## config.mk

```make
export PLATFORM = asap7
export DESIGN_NAME = seven_seg_dual_reader
export DESIGN_NICKNAME = d
export VERILOG_FILES = /design/src/rtl/seven_seg_dual_reader.sv
export SDC_FILE = /design/constraint.sdc
export NUM_CORES = 1
export LEC_CHECK = 0
export BUFFER_PORTS_ARGS = -buffer_cell BUFx2_ASAP7_75t_R
export CAP_MARGIN = 20
export CORE_UTILIZATION = 50
export CORNER = TC
export DETAILED_ROUTE_END_ITERATION = 6
export PLACE_DENSITY = 0.71
export SETUP_SLACK_MARGIN = 50.0
export SLEW_MARGIN = 20
export SYNTH_ARGS = -nofsm -noshare
export SYNTH_HDL_FRONTEND = slang
export SYNTH_SLANG_ARGS = --single-unit
```

## constraint.sdc

```tcl
# times in ps, capacitances in fF
create_clock -name i_Clk -period 1144 [get_ports i_Clk]
set_clock_uncertainty 15 [all_clocks]
set_input_delay 0 -clock i_Clk [delete_from_list [all_inputs] [get_ports i_Clk]]
set_output_delay 0 -clock i_Clk [all_outputs]
set_load 1 [all_outputs]
```

## src/rtl/seven_seg_dual_reader.sv

```systemverilog
// seven_seg_dual_reader: filters, decodes and sequence-checks an active-low dual 7-segment readback bus
module seven_seg_dual_reader #(
    parameter int STABLE_CYCLES = 4,
    parameter int ERR_CNT_WIDTH = 8
) (
    input  logic                     i_Clk,
    input  logic                     i_Rst_L,
    input  logic [6:0]               i_Seg1,
    input  logic [6:0]               i_Seg2,
    output logic [3:0]               o_Tens,
    output logic [3:0]               o_Units,
    output logic [6:0]               o_Value,
    output logic                     o_Valid,
    output logic                     o_Update,
    output logic                     o_Invalid,
    output logic                     o_Seq_Err,
    output logic [ERR_CNT_WIDTH-1:0] o_Err_Count
);
    localparam int CW = $clog2(STABLE_CYCLES + 1);

    typedef enum logic {S_WAIT_FIRST, S_TRACK} state_t;

    state_t      state;
    logic [13:0] seg_in, smp, pend_pat, acc_pat;
    logic [CW-1:0] cnt, cnt_n;
    logic        pend, acc_vld, hit, fire, legal, seq_ok, err;
    logic [4:0]  d1, d2;
    logic [6:0]  new_val, next_val;

    // {legal, digit} for one active-low {G..A} code
    function automatic logic [4:0] dec(input logic [6:0] s);
        case (~s)
            7'b0111111: dec = 5'h10;
            7'b0000110: dec = 5'h11;
            7'b1011011: dec = 5'h12;
            7'b1001111: dec = 5'h13;
            7'b1100110: dec = 5'h14;
            7'b1101101: dec = 5'h15;
            7'b1111101: dec = 5'h16;
            7'b0000111: dec = 5'h17;
            7'b1111111: dec = 5'h18;
            7'b1101111: dec = 5'h19;
            default:    dec = 5'h00;
        endcase
    endfunction

    // run-length count of the current sample, acceptance qualification and decode of the pending pattern
    always_comb begin
        seg_in   = {i_Seg1, i_Seg2};
        cnt_n    = (seg_in != smp) ? CW'(1) : (cnt == CW'(STABLE_CYCLES)) ? cnt : cnt + CW'(1);
        hit      = (cnt_n == CW'(STABLE_CYCLES)) && (cnt != CW'(STABLE_CYCLES));
        fire     = pend && (!acc_vld || pend_pat != acc_pat);
        d1       = dec(pend_pat[13:7]);
        d2       = dec(pend_pat[6:0]);
        legal    = d1[4] & d2[4];
        new_val  = 7'(d1[3:0]) * 7'd10 + 7'(d2[3:0]);
        next_val = (o_Value == 7'd99) ? 7'd0 : o_Value + 7'd1;
        seq_ok   = (new_val == 7'd0) || (new_val == next_val);
        err      = fire && (!legal || (state == S_TRACK && !seq_ok));
    end

    // stability filter: a run reaching STABLE_CYCLES edges raises a one-cycle pending acceptance
    always_ff @(posedge i_Clk or negedge i_Rst_L) begin
        if (!i_Rst_L) begin
            smp      <= '0;
            cnt      <= '0;
            pend     <= 1'b0;
            pend_pat <= '0;
        end else begin
            smp      <= seg_in;
            cnt      <= cnt_n;
            pend     <= hit;
            pend_pat <= seg_in;
        end
    end

    // acceptance state machine with registered outputs and saturating error counter
    always_ff @(posedge i_Clk or negedge i_Rst_L) begin
        if (!i_Rst_L) begin
            state       <= S_WAIT_FIRST;
            acc_vld     <= 1'b0;
            acc_pat     <= '0;
            o_Tens      <= '0;
            o_Units     <= '0;
            o_Value     <= '0;
            o_Valid     <= 1'b0;
            o_Update    <= 1'b0;
            o_Invalid   <= 1'b0;
            o_Seq_Err   <= 1'b0;
            o_Err_Count <= '0;
        end else begin
            o_Update  <= 1'b0;
            o_Invalid <= 1'b0;
            o_Seq_Err <= 1'b0;
            if (fire) begin
                acc_pat <= pend_pat;
                // leaving S_TRACK on an illegal pattern forgets it, so a repeat is seen afresh
                acc_vld <= legal || state == S_WAIT_FIRST;
                if (legal) begin
                    o_Tens    <= d1[3:0];
                    o_Units   <= d2[3:0];
                    o_Value   <= new_val;
                    o_Valid   <= 1'b1;
                    o_Update  <= 1'b1;
                    o_Seq_Err <= state == S_TRACK && !seq_ok;
                    state     <= S_TRACK;
                end else begin
                    o_Valid   <= 1'b0;
                    o_Invalid <= 1'b1;
                    state     <= S_WAIT_FIRST;
                end
            end
            if (err && !(&o_Err_Count))
                o_Err_Count <= o_Err_Count + ERR_CNT_WIDTH'(1);
        end
    end
endmodule

```

After elaboration in Yosys (flattened, before gate mapping):

Index checks and enable logic that the tools add are counted.

* flip-flop bits (word level): 60
* logic and storage cells: 76
* output and inout port bits: 27

* $add $sub $neg: 4
* bitwise operators: 4
* equal/unequal tests: 27
* reduce and logical (&&, ||, !) cells: 16
* muxes and demuxes: 11
* multipliers: 1

Operators with widths (count)
* $eq 7x7->1 const B: 15
* $pmux 5 s10: 2
* $eq 7x3->1 const B: 4
* $ne 14x14->1: 2
* $eq 7x6->1 const B: 2
* $not 7->7: 2
* $add 8x1->8 const B: 1
* $reduce_and 8->1: 1
* $add 7x1->7 const B: 1
* $add 7x4->7: 1
* $eq 7x7->1: 1
* $logic_not 7->1: 1
* $mux 7: 1
* $eq 3x3->1 const B: 2
* $mul 4x3->6 const B: 1
* $mux 1: 6
* $mux 3: 2
* $logic_and 1x1->1: 5
* $logic_not 1->1: 4
* $logic_or 1x1->1: 4
* $add 3x1->3 const B: 1
* $ne 3x3->1 const B: 1
* $reduce_and 2->1: 1
* $and 1x1->1: 1
* $not 1->1: 1

Logic depth before layout (Yosys ltp):

Gate-level depths: netlist of run 1.

* depth after elaboration: 12
* depth in mapped cells: 17

Worst setup path before layout of run 1:

OpenSTA, ideal clock, no wires.

* path type: register to register
* from: reg pend_pat[13]
* to: reg o_Err_Count[2]
* stages on the path, launching flop included: 16
* setup time: 28.6 ps
* path buffers: 0
* setup slack: 539.9 ps
* clock period less this slack: 604.1 ps
* data required time: 1100.4 ps
* data arrival time: 560.5 ps
* path through: DFFASRHQNx1 OR2x2 OR5x1 NAND2x2 NAND2x1 FAx1 FAx1 XNOR2x2 AND3x1 AO21x1 AO221x1 OA211x2 OA21x2 AO31x2 AOI211x1 XNOR2x1

* longest elaborated chain between the ends: 12
* elaborated cells between the ends (all ways): 27

Ends and longest elaborated chain
* start, declared: RTL line 24 `logic [13:0] seg_in, smp, pend_pat, acc_pat;`
* start signal, assigned: RTL line 73 `pend_pat <= seg_in;`
* $not 7->7: RTL line 32 `case (~s)`
* $eq 7x7->1 (tied with other cells): RTL line 32
* $pmux 5 s10: RTL line 32
* $mul 4x3->6: RTL line 56 `new_val = 7'(d1[3:0]) * 7'd10 + 7'(d2[3:0]);`
* $add 7x4->7: RTL line 56
* $eq 7x7->1 / $logic_not 7->1 (equally long branches): RTL line 58 `seq_ok = (new_val == 7'd0) || (new_val == next_val);`
* $logic_or 1x1->1: RTL line 58
* $logic_not 1->1: RTL line 59 `err = fire && (!legal || (state == S_TRACK && !seq_ok));`
* $logic_and 1x1->1: RTL line 59
* $logic_or 1x1->1: RTL line 59
* $logic_and 1x1->1 (*): RTL line 59
* $logic_and 1x1->1 (*): RTL line 113 `if (err && !(&o_Err_Count))`
* end signal, assigned: RTL line 114 `o_Err_Count <= o_Err_Count + ERR_CNT_WIDTH'(1);`
* end, declared: RTL line 17 `output logic [ERR_CNT_WIDTH-1:0] o_Err_Count`

Every way passes the cells marked *; elsewhere a longest branch is shown, timed or not.
A chain may end at the register's enable or synchronous reset.

Worst setup path in the final report of run 1:

* from: reg pend_pat[13]
* to: reg o_Err_Count[5]

The elaborated chain is that of the path after synthesis.

==> impl_metrics.toml, run 1 <==
[status]
status = "finished clean"

[synthesis]
synth_top_cell_by_area = "DFFASRHQNx1"
synthesis.yosys.warnings = 1
ys_dominant_reg_cell = "DFFASRHQNx1"
syn_avg_cell_area_sq_um = 0.148
synth.ff_latch_count = 59
yosysUniqueCellTypes = 42
post_synth_main_area_contributors = "DFFASRHQNx1 (41%), XNOR2x2 (8.6%), OA21x2 (4.1%)"
syn-cell-area_sq_um = 54.2
synth_async_sr_flop_share = 1.00
postSynthCellCount = 367
top_area_cell_type_share_of_the_netlist_area = 0.413
ys_seq_area_frac = 0.413

[routing]
drt_first_iter_violations = 100
drt.antenna.violating_nets = 0
routed_wire_length_per_instance_um = 1.74
post_drt_via_cell_ratio = 6.31
totalWireLength_mm = 1.07
routed_via_count = 3895
detail_route.drc_violations = 0
dr.pass1.iters = 4

[grt]
groute.usage.overall = 0.0896
globalRouteOverflowTotal = 0
grt_first_pass_wirelength_mm = 1.76
grt_max_degree = 40
vias_in_the_first_global_route = 3676

[finish]
num-nets-final = 554
finish.instance_area_sq_um = 67.3
filler_cell_count = 554
layout_commonest_cell = "BUFx2"
area_growth_from_synthesis_to_layout_pct = 24.2
drive_above_1_share = 0.425
final-instance-count-excl-fill = 617
seq_area_sq_um = 22.4
antenna_cells = 0
multi_input_comb_area_sq_um = 27.4
most-common-layout-cells = "BUFx2 (130), DFFASRHQNx1 (59), TIEHIx1 (59), INVx1 (41), XNOR2x2 (29)"

[critical_path]
crit_type = "reg -> reg"
critPathLaunchType = "flop"
cell_by_cell_trace_of_the_critical_path = "OR2x2 > OR5x1 > NAND2x2 > NAND2x1 > FAx1 > FAx1 > XNOR2x2 > AND3x1 > AO21x1 > AO221x1 > OA211x2 > OA21x2 > AO31x2 > AOI211x1 > XNOR2x1"
worst_path_max_stage_delay_ps = 104
critical_path.max_fanout = 12
critPathSlowestCell = "DFFASRHQNx1"
worstPathBufferInverterCount = 0
worstSetupEndpointType = "flop"
crit_required_ps = 1173
family_with_the_most_delay_on_the_worst_path = "simple AND/OR/NAND/NOR gates"
arrival_ps = 703
crit_path_most_repeated_cell = "FAx1"

[clock_network]
cts-buffers-inserted = 9
tritoncts = "built"
worst_setup_hold_path_clk_slew_ps = 34
cts_resized = 0
clockBufferDepth = 2
htreeDepth = 3
clk_latency_ps = 65
clock-root-buffer = "BUFx2"
clock_sink_count = 59

[pwr]
internal_power_uw = 69.2
report.power.total_uw = 103
p_sw_uw = 33.6
power_frac_clock = 0.453
relative_contribution_of_combinational_cells_to_total_power = 0.163
cell_leakage_power_uw = 0.0527
power.ir.vdd_worst_v = 0.000677
power_density_nw_per_um2 = 1530
sequentialPowerShare = 0.384
sw_frac_of_total = 0.327

[placed_design]
post-dp-hpwl_um = 721
dp_cells = 523
finalWeightedCongestion = 0.514
buffer_ports.inserted = 42
placed_cell_area_sq_um = 59.9

[timing]
period_minus_slack_ps = 674
fmax_mhz = 1480
final-setup-viol-count = 0
fin_tns_setup_ps = 0
final-hold-violation-count = 0
post-route-period-util = 0.589
tightest_slew_ps = 177
report.final.slew_viol_count = 0
timing.max_slew.rel_slack = 0.446
setup_repair_after_global_routing_missed_its_margin = "false"

[die]
floorplan.initialDensity = 0.509
num_io_pins = 43
coreArea_sq_um = 106
die_x_um = 12.4
die_y_um = 12.4
design.die.area_sq_um = 154
rows = 38

[job]
max_cap_viol_count = 0

[worst_hold_path]
worst_hold_path_type = "in -> reg"
[tightest hold or removal path: cells and delay by family]
kind,cells,cell delay [ps]
buffers and inverters,6,105
[state kept, by name (all words and copies together), names as in the netlist, 3 cells and up]
name / cells
acc_pat: 14
pend_pat: 14
o_Err_Count: 8
o_Value: 6
o_Tens: 4
o_Units: 4
cnt: 3
[synthesized netlist by cell type (2+ instances only)]
cell type	instances
INVx1	41
XOR2x2	3
AO221x1	5
OA211x2	4
NAND3x1	3
OR2x2	6
OR4x1	6
NAND2x1	22
BUFx4f	4
AND2x2	15
OR3x1	16
AND3x1	13
AOI21x1	10
NOR2x1	13
BUFx6f	6
DFFASRHQNx1	59
INVx2	3
XNOR2x2	29
AO21x1	20
BUFx3	2
XOR2x1	3
AND4x1	9
AOI211x1	2
OAI22x1	2
FAx1	2
NAND2x2	2
OR5x1	4
OAI21x1	4
OA21x2	22
AND5x1	6
OR3x2	3
XNOR2x1	9
BUFx2	10
[timing repair]
item | 4_1_cts | 5_1_grt
endpoints found under the hold margin | 76 | 2
hold buffers | 76 | 2
setup buffers | 0 | 0
[layer usage]
metal	routed length [um]	vias to the layer above	GRT usage
M1	-	1487	-
M4	101	28	0.0289
M7	0	-	0
M5	29	0	0.0250
M2	375	2164	0.195
M6	0	0	0
M3	566	216	0.189
[per-stage QoR]
stage	hold slack (ps)	setup slack, ps	utilization
floorplan	-36.2	540	-
global placement	-7.60	487	0.563
finish	4.22	470	0.633
CTS	1.37	476	0.631
global route	0.240	458	0.633
detailed placement	-7.40	477	0.563
[cells by family (layout without fill, tap and decap cells)]
family	count (synthesis)	count (layout)	share of synthesized area
AOI/OAI and AO/OA	74	74	0.155
xor gates and xnor gates	44	44	0.133
adders and majority gates	2	2	0.00753
buffers and inverters	68	184	0.0807
DFF	59	59	0.413
other	1	59	0.000807
and+or+nand+nor	119	119	0.210
[worst paths after layout]
kind                                   start        endpoint  slack [ps]  depth (start not counted)
worst min register to register       acc_vld         acc_vld          43                          1
worst max register to register  pend_pat[13]  o_Err_Count[5]         470                         15
max in group asynchronous            i_Rst_L       o_Tens[3]         975                          8
worst max-delay path            pend_pat[13]  o_Err_Count[5]         470                         15
worst min-delay path               i_Seg2[0]     pend_pat[0]           4                          6
min in group asynchronous            i_Rst_L     pend_pat[2]          15                          7
[power by group through the flow]
stage	Sequential [uW]	Clock [uW]	Combinational, uW
2_1_floorplan	38.7	0	11.8
3_3_place_gp	40.7	0	11.9
3_5_place_dp	40.7	0	12.0
4_1_cts	39.4	47.0	16.3
5_1_grt	39.5	49.5	17.6
6_report	39.4	46.6	16.8
[final cells by class]
| type | count | area share |
|---|---|---|
| Clock inverter | 2 | 0.00238 |
| Inverter | 46 | 0.0316 |
| Tie cell | 59 | 0.0384 |
| Multi-Input combinational cell | 239 | 0.407 |
| Timing Repair Buffer | 122 | 0.133 |
| Clock buffer | 14 | 0.0225 |
| Tap cell | 76 | 0.0329 |
| Sequential cell | 59 | 0.332 |
(Power assumes the default switching activity.)
==> run 2: changes to the inputs <==
- ABC_AREA: unset -> 1
- PLACE_DENSITY: 0.71 -> 0.73
- clock period: 1144 -> 555 ps (I/O delays scaled with it)
==> run 2 against run 1 <==
Effect of this change: the run now ends with negative setup slack unresolved; worst setup slack worse by 470 ps; cell count up 19%; global-route usage increased by 0.30 points; die area increased by 7.9%; register-to-register slack lost 470 ps; sequential power is 99% higher; largest cell class unchanged; highest routed layer unchanged.
==> impl_metrics.toml, run 2 <==
[status]
status = "finished with violations"
violated_checks = "negative setup slack"

[placed_design]
dp_cells = 629
finalWeightedCongestion = 0.538
dpl_worst_slack_ps = -22.0
buffer_ports.inserted = 42
post-dp-hpwl_um = 813

[grt]
grt_first_pass_wirelength_mm = 1.97
groute.usage.overall = 0.0927
vias_in_the_first_global_route = 4240
globalRouteOverflowTotal = 0
grt_max_degree = 59

[timing]
fin_tns_setup_ps = -5.14
fin_ws_ps = -1.76
timing.max_slew.rel_slack = 0.406
tightest_slew_ps = 190
setup_repair_after_global_routing_missed_its_margin = "true"
final-setup-viol-count = 5
fmax_mhz = 1800
period_minus_slack_ps = 557
post-route-period-util = 1.00
report.final.slew_viol_count = 0
final-hold-violation-count = 0

[critical_path]
timing.critical_path.depth = 19
crit_required_ps = 583
worst_path_max_stage_delay_ps = 79
rr_worst_depth = 19
crit_path_most_repeated_cell = "AOI21x1"
crit_type = "reg -> reg"
family_with_the_most_delay_on_the_worst_path = "simple AND/OR/NAND/NOR gates"
critPathSlowestCell = "DFFASRHQNx1"
critical_path.max_fanout = 5
worstPathBufferInverterCount = 4
cell_by_cell_trace_of_the_critical_path = "NAND2x1 > INVx1 > AND2x2 > AOI21x1 > INVx1 > OR3x1 > INVx2 > FAx1 > FAx1 > XOR2x2 > NAND2x1 > AOI21x1 > OAI21x1 > AOI21x1 > BUFx3 > NAND3x1 > AOI21x1 > OAI21x1 > NAND2x1"
critPathLaunchType = "flop"
worstSetupEndpointType = "flop"
arrival_ps = 585

[die]
design.die.area_sq_um = 166
coreArea_sq_um = 117
floorplan.initialDensity = 0.506
num_io_pins = 43
die_y_um = 12.9
die_x_um = 12.9
rows = 40

[clock_network]
clock_sink_count = 59
cts-buffers-inserted = 9
clockBufferDepth = 2
clock-root-buffer = "BUFx4"
tritoncts = "built"
htreeDepth = 3
worst_setup_hold_path_clk_slew_ps = 22
clk_latency_ps = 62

[synthesis]
ys_dominant_reg_cell = "DFFASRHQNx1"
synth_commonest_cells = "INVx1 (66), NOR2x1 (61), DFFASRHQNx1 (59)"
synth_top_cell_by_area = "DFFASRHQNx1"
post_synth_main_area_contributors = "DFFASRHQNx1 (38%), NOR2x1 (9.0%), NAND2x1 (6.5%)"
syn-cell-area_sq_um = 59.3
synth_async_sr_flop_share = 1.00
ys_seq_area_frac = 0.377
yosysUniqueCellTypes = 38
most_frequent_cell_after_synthesis = "INVx1"
top_area_cell_type_share_of_the_netlist_area = 0.377
synthesis.yosys.warnings = 1
synth.ff_latch_count = 59
postSynthCellCount = 436
syn_avg_cell_area_sq_um = 0.136

[pwr]
cell_leakage_power_uw = 0.0636
power_density_nw_per_um2 = 2850
power.ir.vdd_worst_v = 0.00164

[finish]
seq_area_sq_um = 22.4
multi_input_comb_area_sq_um = 32.7
antenna_cells = 0
most-common-layout-cells = "BUFx2 (118), INVx1 (59), NOR2x1 (59), DFFASRHQNx1 (59), TIEHIx1 (59)"
final-instance-count-excl-fill = 736
layout_commonest_cell = "BUFx2"
drive_above_1_share = 0.401
filler_cell_count = 571
area_growth_from_synthesis_to_layout_pct = 31.6
num-nets-final = 669
biggestRegsByFlops = "acc_pat: 14 flops, pend_pat: 14 flops, o_Err_Count: 8 flops"

[routing]
post_drt_via_cell_ratio = 5.93
routed_via_count = 4364
routed_wire_length_per_instance_um = 1.62
dr.pass1.iters = 4
totalWireLength_mm = 1.19
drt.antenna.violating_nets = 0
drt_first_iter_violations = 92
detail_route.drc_violations = 0

[job]
max_cap_viol_count = 0

[worst_hold_path]
worst_hold_path_type = "in -> async"
==> run 2: cell count changes after synthesis, moves of 8 or more <==
cell | before | now
NOR2x1 | 13 | 61
INVx1 | 41 | 66
NAND2x1 | 22 | 44
XNOR2x2 | 29 | 9
OA21x2 | 22 | 3
XOR2x2 | 3 | 20
OAI21x1 | 4 | 20
AO21x1 | 20 | 32
NOR2x2 | 0 | 9
XNOR2x1 | 9 | 0
AOI21x1 | 10 | 18
OR3x1 | 16 | 8
==> run 2: path summary, 6_finish.rpt <==
| path | startpoint | end | slack (ps) |
|---|---|---|---|
| min in group i_Clk | i_Seg2[4] | pend_pat[4] | 12 |
| max | pend_pat[2] | o_Err_Count[6] | -2 |
| min reg2reg | cnt[2] | cnt[2] | 42 |
| max reg2reg | pend_pat[2] | o_Err_Count[6] | -2 |
| min | i_Rst_L | o_Tens[2] | 6 |
| max in group asynchronous | i_Rst_L | o_Tens[0] | 436 |
==> run 2: kinds of logic after synthesis <==
| group | share of synthesized area |
|---|---|
| AOI/OAI and AO/OA | 0.164 |
| xor gates and xnor gates | 0.0814 |
| adders and majority gates | 0.00689 |
| buffers and inverters | 0.0800 |
| DFF | 0.377 |
| other | 0.000738 |
| and+or+nand+nor | 0.290 |
==> run 2: per-layer routing <==
metal / track usage / routed length, um / part of all wire / vias up
M1: - / - / - / 1743
M2: 0.188 / 417 / 0.35 / 2407
M3: 0.204 / 652 / 0.55 / 177
M7: 0 / 0 / 0 / -
M5: 0.0320 / 39 / 0.033 / 0
M6: 0 / 0 / 0 / 0
M4: 0.0259 / 83 / 0.070 / 37
==> run 2: stage by stage <==
stage	total power, uW	hold slack (ps)	utilization	instance area [sq um]
6_report	222	5.88	0.665	78.0
4_1_cts	220	6.40	0.656	76.9
5_1_grt	229	8.94	0.665	78.0
2_1_floorplan	106	-36.2	-	62.0
3_3_place_gp	116	-8.09	0.585	68.6
3_5_place_dp	116	-8.06	0.585	68.6
==> run 2: layout make-up <==
cell class,instances,share of cell area
Multi-Input combinational cell,289,0.419
Sequential cell,59,0.287
Timing Repair Buffer,163,0.167
Inverter,70,0.0419
Tie cell,59,0.0331
Tap cell,80,0.0299
Clock buffer,13,0.0185
Clock inverter,3,0.00318
==> run 2: worst min-delay path: cells and delay by family <==
kind,cells,cell delay (ps)
buf+inv,5,124
==> run 2: power breakdown <==
group / internal (uW) / total (uW) / switching [uW]
Combinational: 21.7 / 46.7 / 25.0
Sequential: 76.7 / 78.5 / 1.84
Clock: 48.6 / 97.1 / 48.5
==> run 2: what timing repair did <==
action | in CTS | in global routing
setup buffers | 9 | 8
hold buffers | 74 | 0
hold endpoints to repair | 75 | 0
resized for setup | 6 | 5
setup endpoints to repair | 9 | 9
cloned | 0 | 0
pin swaps | 8 | 19
==> run 3: changes to the inputs <==
- MAX_ROUTING_LAYER: unset -> M5
- SETUP_SLACK_MARGIN: 50.0 -> unset
==> run 3 against run 2 <==
Effect of this change: the run ends with negative hold slack, negative setup slack unresolved; first-iteration DRC count down 38%; die area unchanged; clock power is 6.9% lower; sequential share of layout area up 0.43 points; critical endpoint is now o_Err_Count[5]; largest power group unchanged; highest routed layer unchanged.
==> impl_metrics.toml, run 3 (same netlist as run 2, synthesis figures left out) <==
[timing]
report.final.slew_viol_count = 0
fin_ws_ps = -2.11
period_minus_slack_ps = 557
post-route-period-util = 1.00
timing.max_slew.rel_slack = 0.375
fmax_mhz = 1790
final-setup-viol-count = 1
fin_tns_setup_ps = -2.11
setup_repair_after_global_routing_missed_its_margin = "true"
final-hold-violation-count = 3
hold_slack_ps = -2.73
tightest_slew_ps = 200

[clock_network]
worst_setup_hold_path_clk_slew_ps = 24
clock-root-buffer = "BUFx4"
cts-buffers-inserted = 9
htreeDepth = 3
clock_sink_count = 59
clockBufferDepth = 2
clk_latency_ps = 63
tritoncts = "built"

[pwr]
relative_contribution_of_combinational_cells_to_total_power = 0.213
sequentialPowerShare = 0.366
report.power.total_uw = 215
internal_power_uw = 133
sw_frac_of_total = 0.379
power_frac_clock = 0.421
cell_leakage_power_uw = 0.0612
power.ir.vdd_worst_v = 0.00150
p_sw_uw = 81.4
power_density_nw_per_um2 = 2790

[critical_path]
worstSetupEndpointType = "flop"
crit_type = "reg -> reg"
critPathLaunchType = "flop"
arrival_ps = 588
crit_required_ps = 586
rr_startpoint = "pend_pat[0]"
critical_path.max_fanout = 4
cp-startpoint = "pend_pat[0]"

[finish]
biggestRegsByFlops = "acc_pat: 14 flops, pend_pat: 14 flops, o_Err_Count: 8 flops"
num-nets-final = 662
drive_above_1_share = 0.384
antenna_cells = 0
area_growth_from_synthesis_to_layout_pct = 29.6
layout_commonest_cell = "BUFx2"
final-instance-count-excl-fill = 729
filler_cell_count = 604
most-common-layout-cells = "BUFx2 (116), NOR2x1 (61), INVx1 (60), DFFASRHQNx1 (59), TIEHIx1 (59)"

[routing]
drt.antenna.violating_nets = 0
dr.pass1.iters = 4
routed_via_count = 4305
totalWireLength_mm = 1.18
routed.top_layer = "M5"
detailroute.wirelength.m4_um = 83
routed_wire_length_per_instance_um = 1.61
drt_first_iter_violations = 57
m2_wl_um = 415
post_drt_via_cell_ratio = 5.91
m3RoutedLength_um = 650
detail_route.drc_violations = 0

[grt]
vias_in_the_first_global_route = 4225
grt_max_degree = 55
grt_first_pass_wirelength_mm = 1.94
globalRouteOverflowTotal = 0
groute.usage.overall = 0.119

[die]
rows = 40
die_x_um = 12.9
floorplan.initialDensity = 0.506
design.die.area_sq_um = 166
coreArea_sq_um = 117
die_y_um = 12.9
num_io_pins = 43

[placed_design]
dpl_worst_slack_ps = -9.06
buffer_ports.inserted = 42
dp_cells = 629
post-dp-hpwl_um = 817
finalWeightedCongestion = 0.593

[worst_hold_path]
worst_hold_path_type = "in -> async"

[job]
max_cap_viol_count = 0

[status]
status = "finished with violations"
violated_checks = "negative hold slack, negative setup slack"
run 3: worst paths after layout:
kind	slack, ps	cells after the start	to
setup / recovery	-2	19	o_Err_Count[5]
hold / removal	-3	5	o_Value[2]
setup reg to reg	-2	19	o_Err_Count[5]
hold reg to reg	41	1	cnt[2]
max in group asynchronous	447	6	o_Value[4]
min in group i_Clk	7	6	pend_pat[4]
run 3: layout make-up:
| class | count | area, sq um | share of cell area |
|---|---|---|---|
| Tie cell | 59 | 2.58 | 0.0336 |
| Clock inverter | 7 | 0.831 | 0.0108 |
| Timing Repair Buffer | 156 | 12.2 | 0.159 |
| Sequential cell | 59 | 22.4 | 0.291 |
| Multi-Input combinational cell | 289 | 32.3 | 0.420 |
| Inverter | 70 | 3.25 | 0.0423 |
| Tap cell | 80 | 2.33 | 0.0304 |
| Clock buffer | 9 | 0.919 | 0.0120 |
run 3: repair_timing:
item	CTS	global route
pin swaps	2	11
gates resized for setup	0	2
hold buffers	74	0
endpoints found under the setup margin	8	8
hold endpoints to repair	75	0
setup buffers	3	7
run 3: power by group through the flow:
stage,clock network [uW],registers (uW),logic (uW)
6_report,90.4,78.6,45.7
3_3_place_gp,0,81.0,34.6
3_5_place_dp,0,81.1,34.9
5_1_grt,95.3,78.6,47.8
4_1_cts,91.1,78.6,44.0
2_1_floorplan,0,80.6,25.9
run 3: per-layer routing:
layer / up-vias / global-route usage
M2: 2337 / 0.187
M3: 202 / 0.207
M4: 36 / 0.0208
M1: 1730 / -
M7: - / -
M5: 0 / 0.0282
M6: 0 / -
run 3: worst max-delay path, stage by stage (launching register included):
cell and delay [ps]:
DFFASRHQNx1 82, NAND2x2 32, BUFx3 24, NOR2x1 9, AND2x2 24, OAI21x1 14
NAND2x1 14, NAND2x1 22, FAx1 30, FAx1 69, XOR2x2 44, NAND2x1 11
AOI21x1 15, OAI21x1 15, AOI21x1 21, NAND2x1 13, OAI21x1 17, BUFx3 22
AOI21x1 10, XOR2x2 34
run 3: metrics by stage:
stage	instance area (sq um)	util
3_5_place_dp	68.7	0.586
3_3_place_gp	68.7	0.586
2_1_floorplan	62.0	-
5_1_grt	76.8	0.655
6_report	76.8	0.655
4_1_cts	76.1	0.649
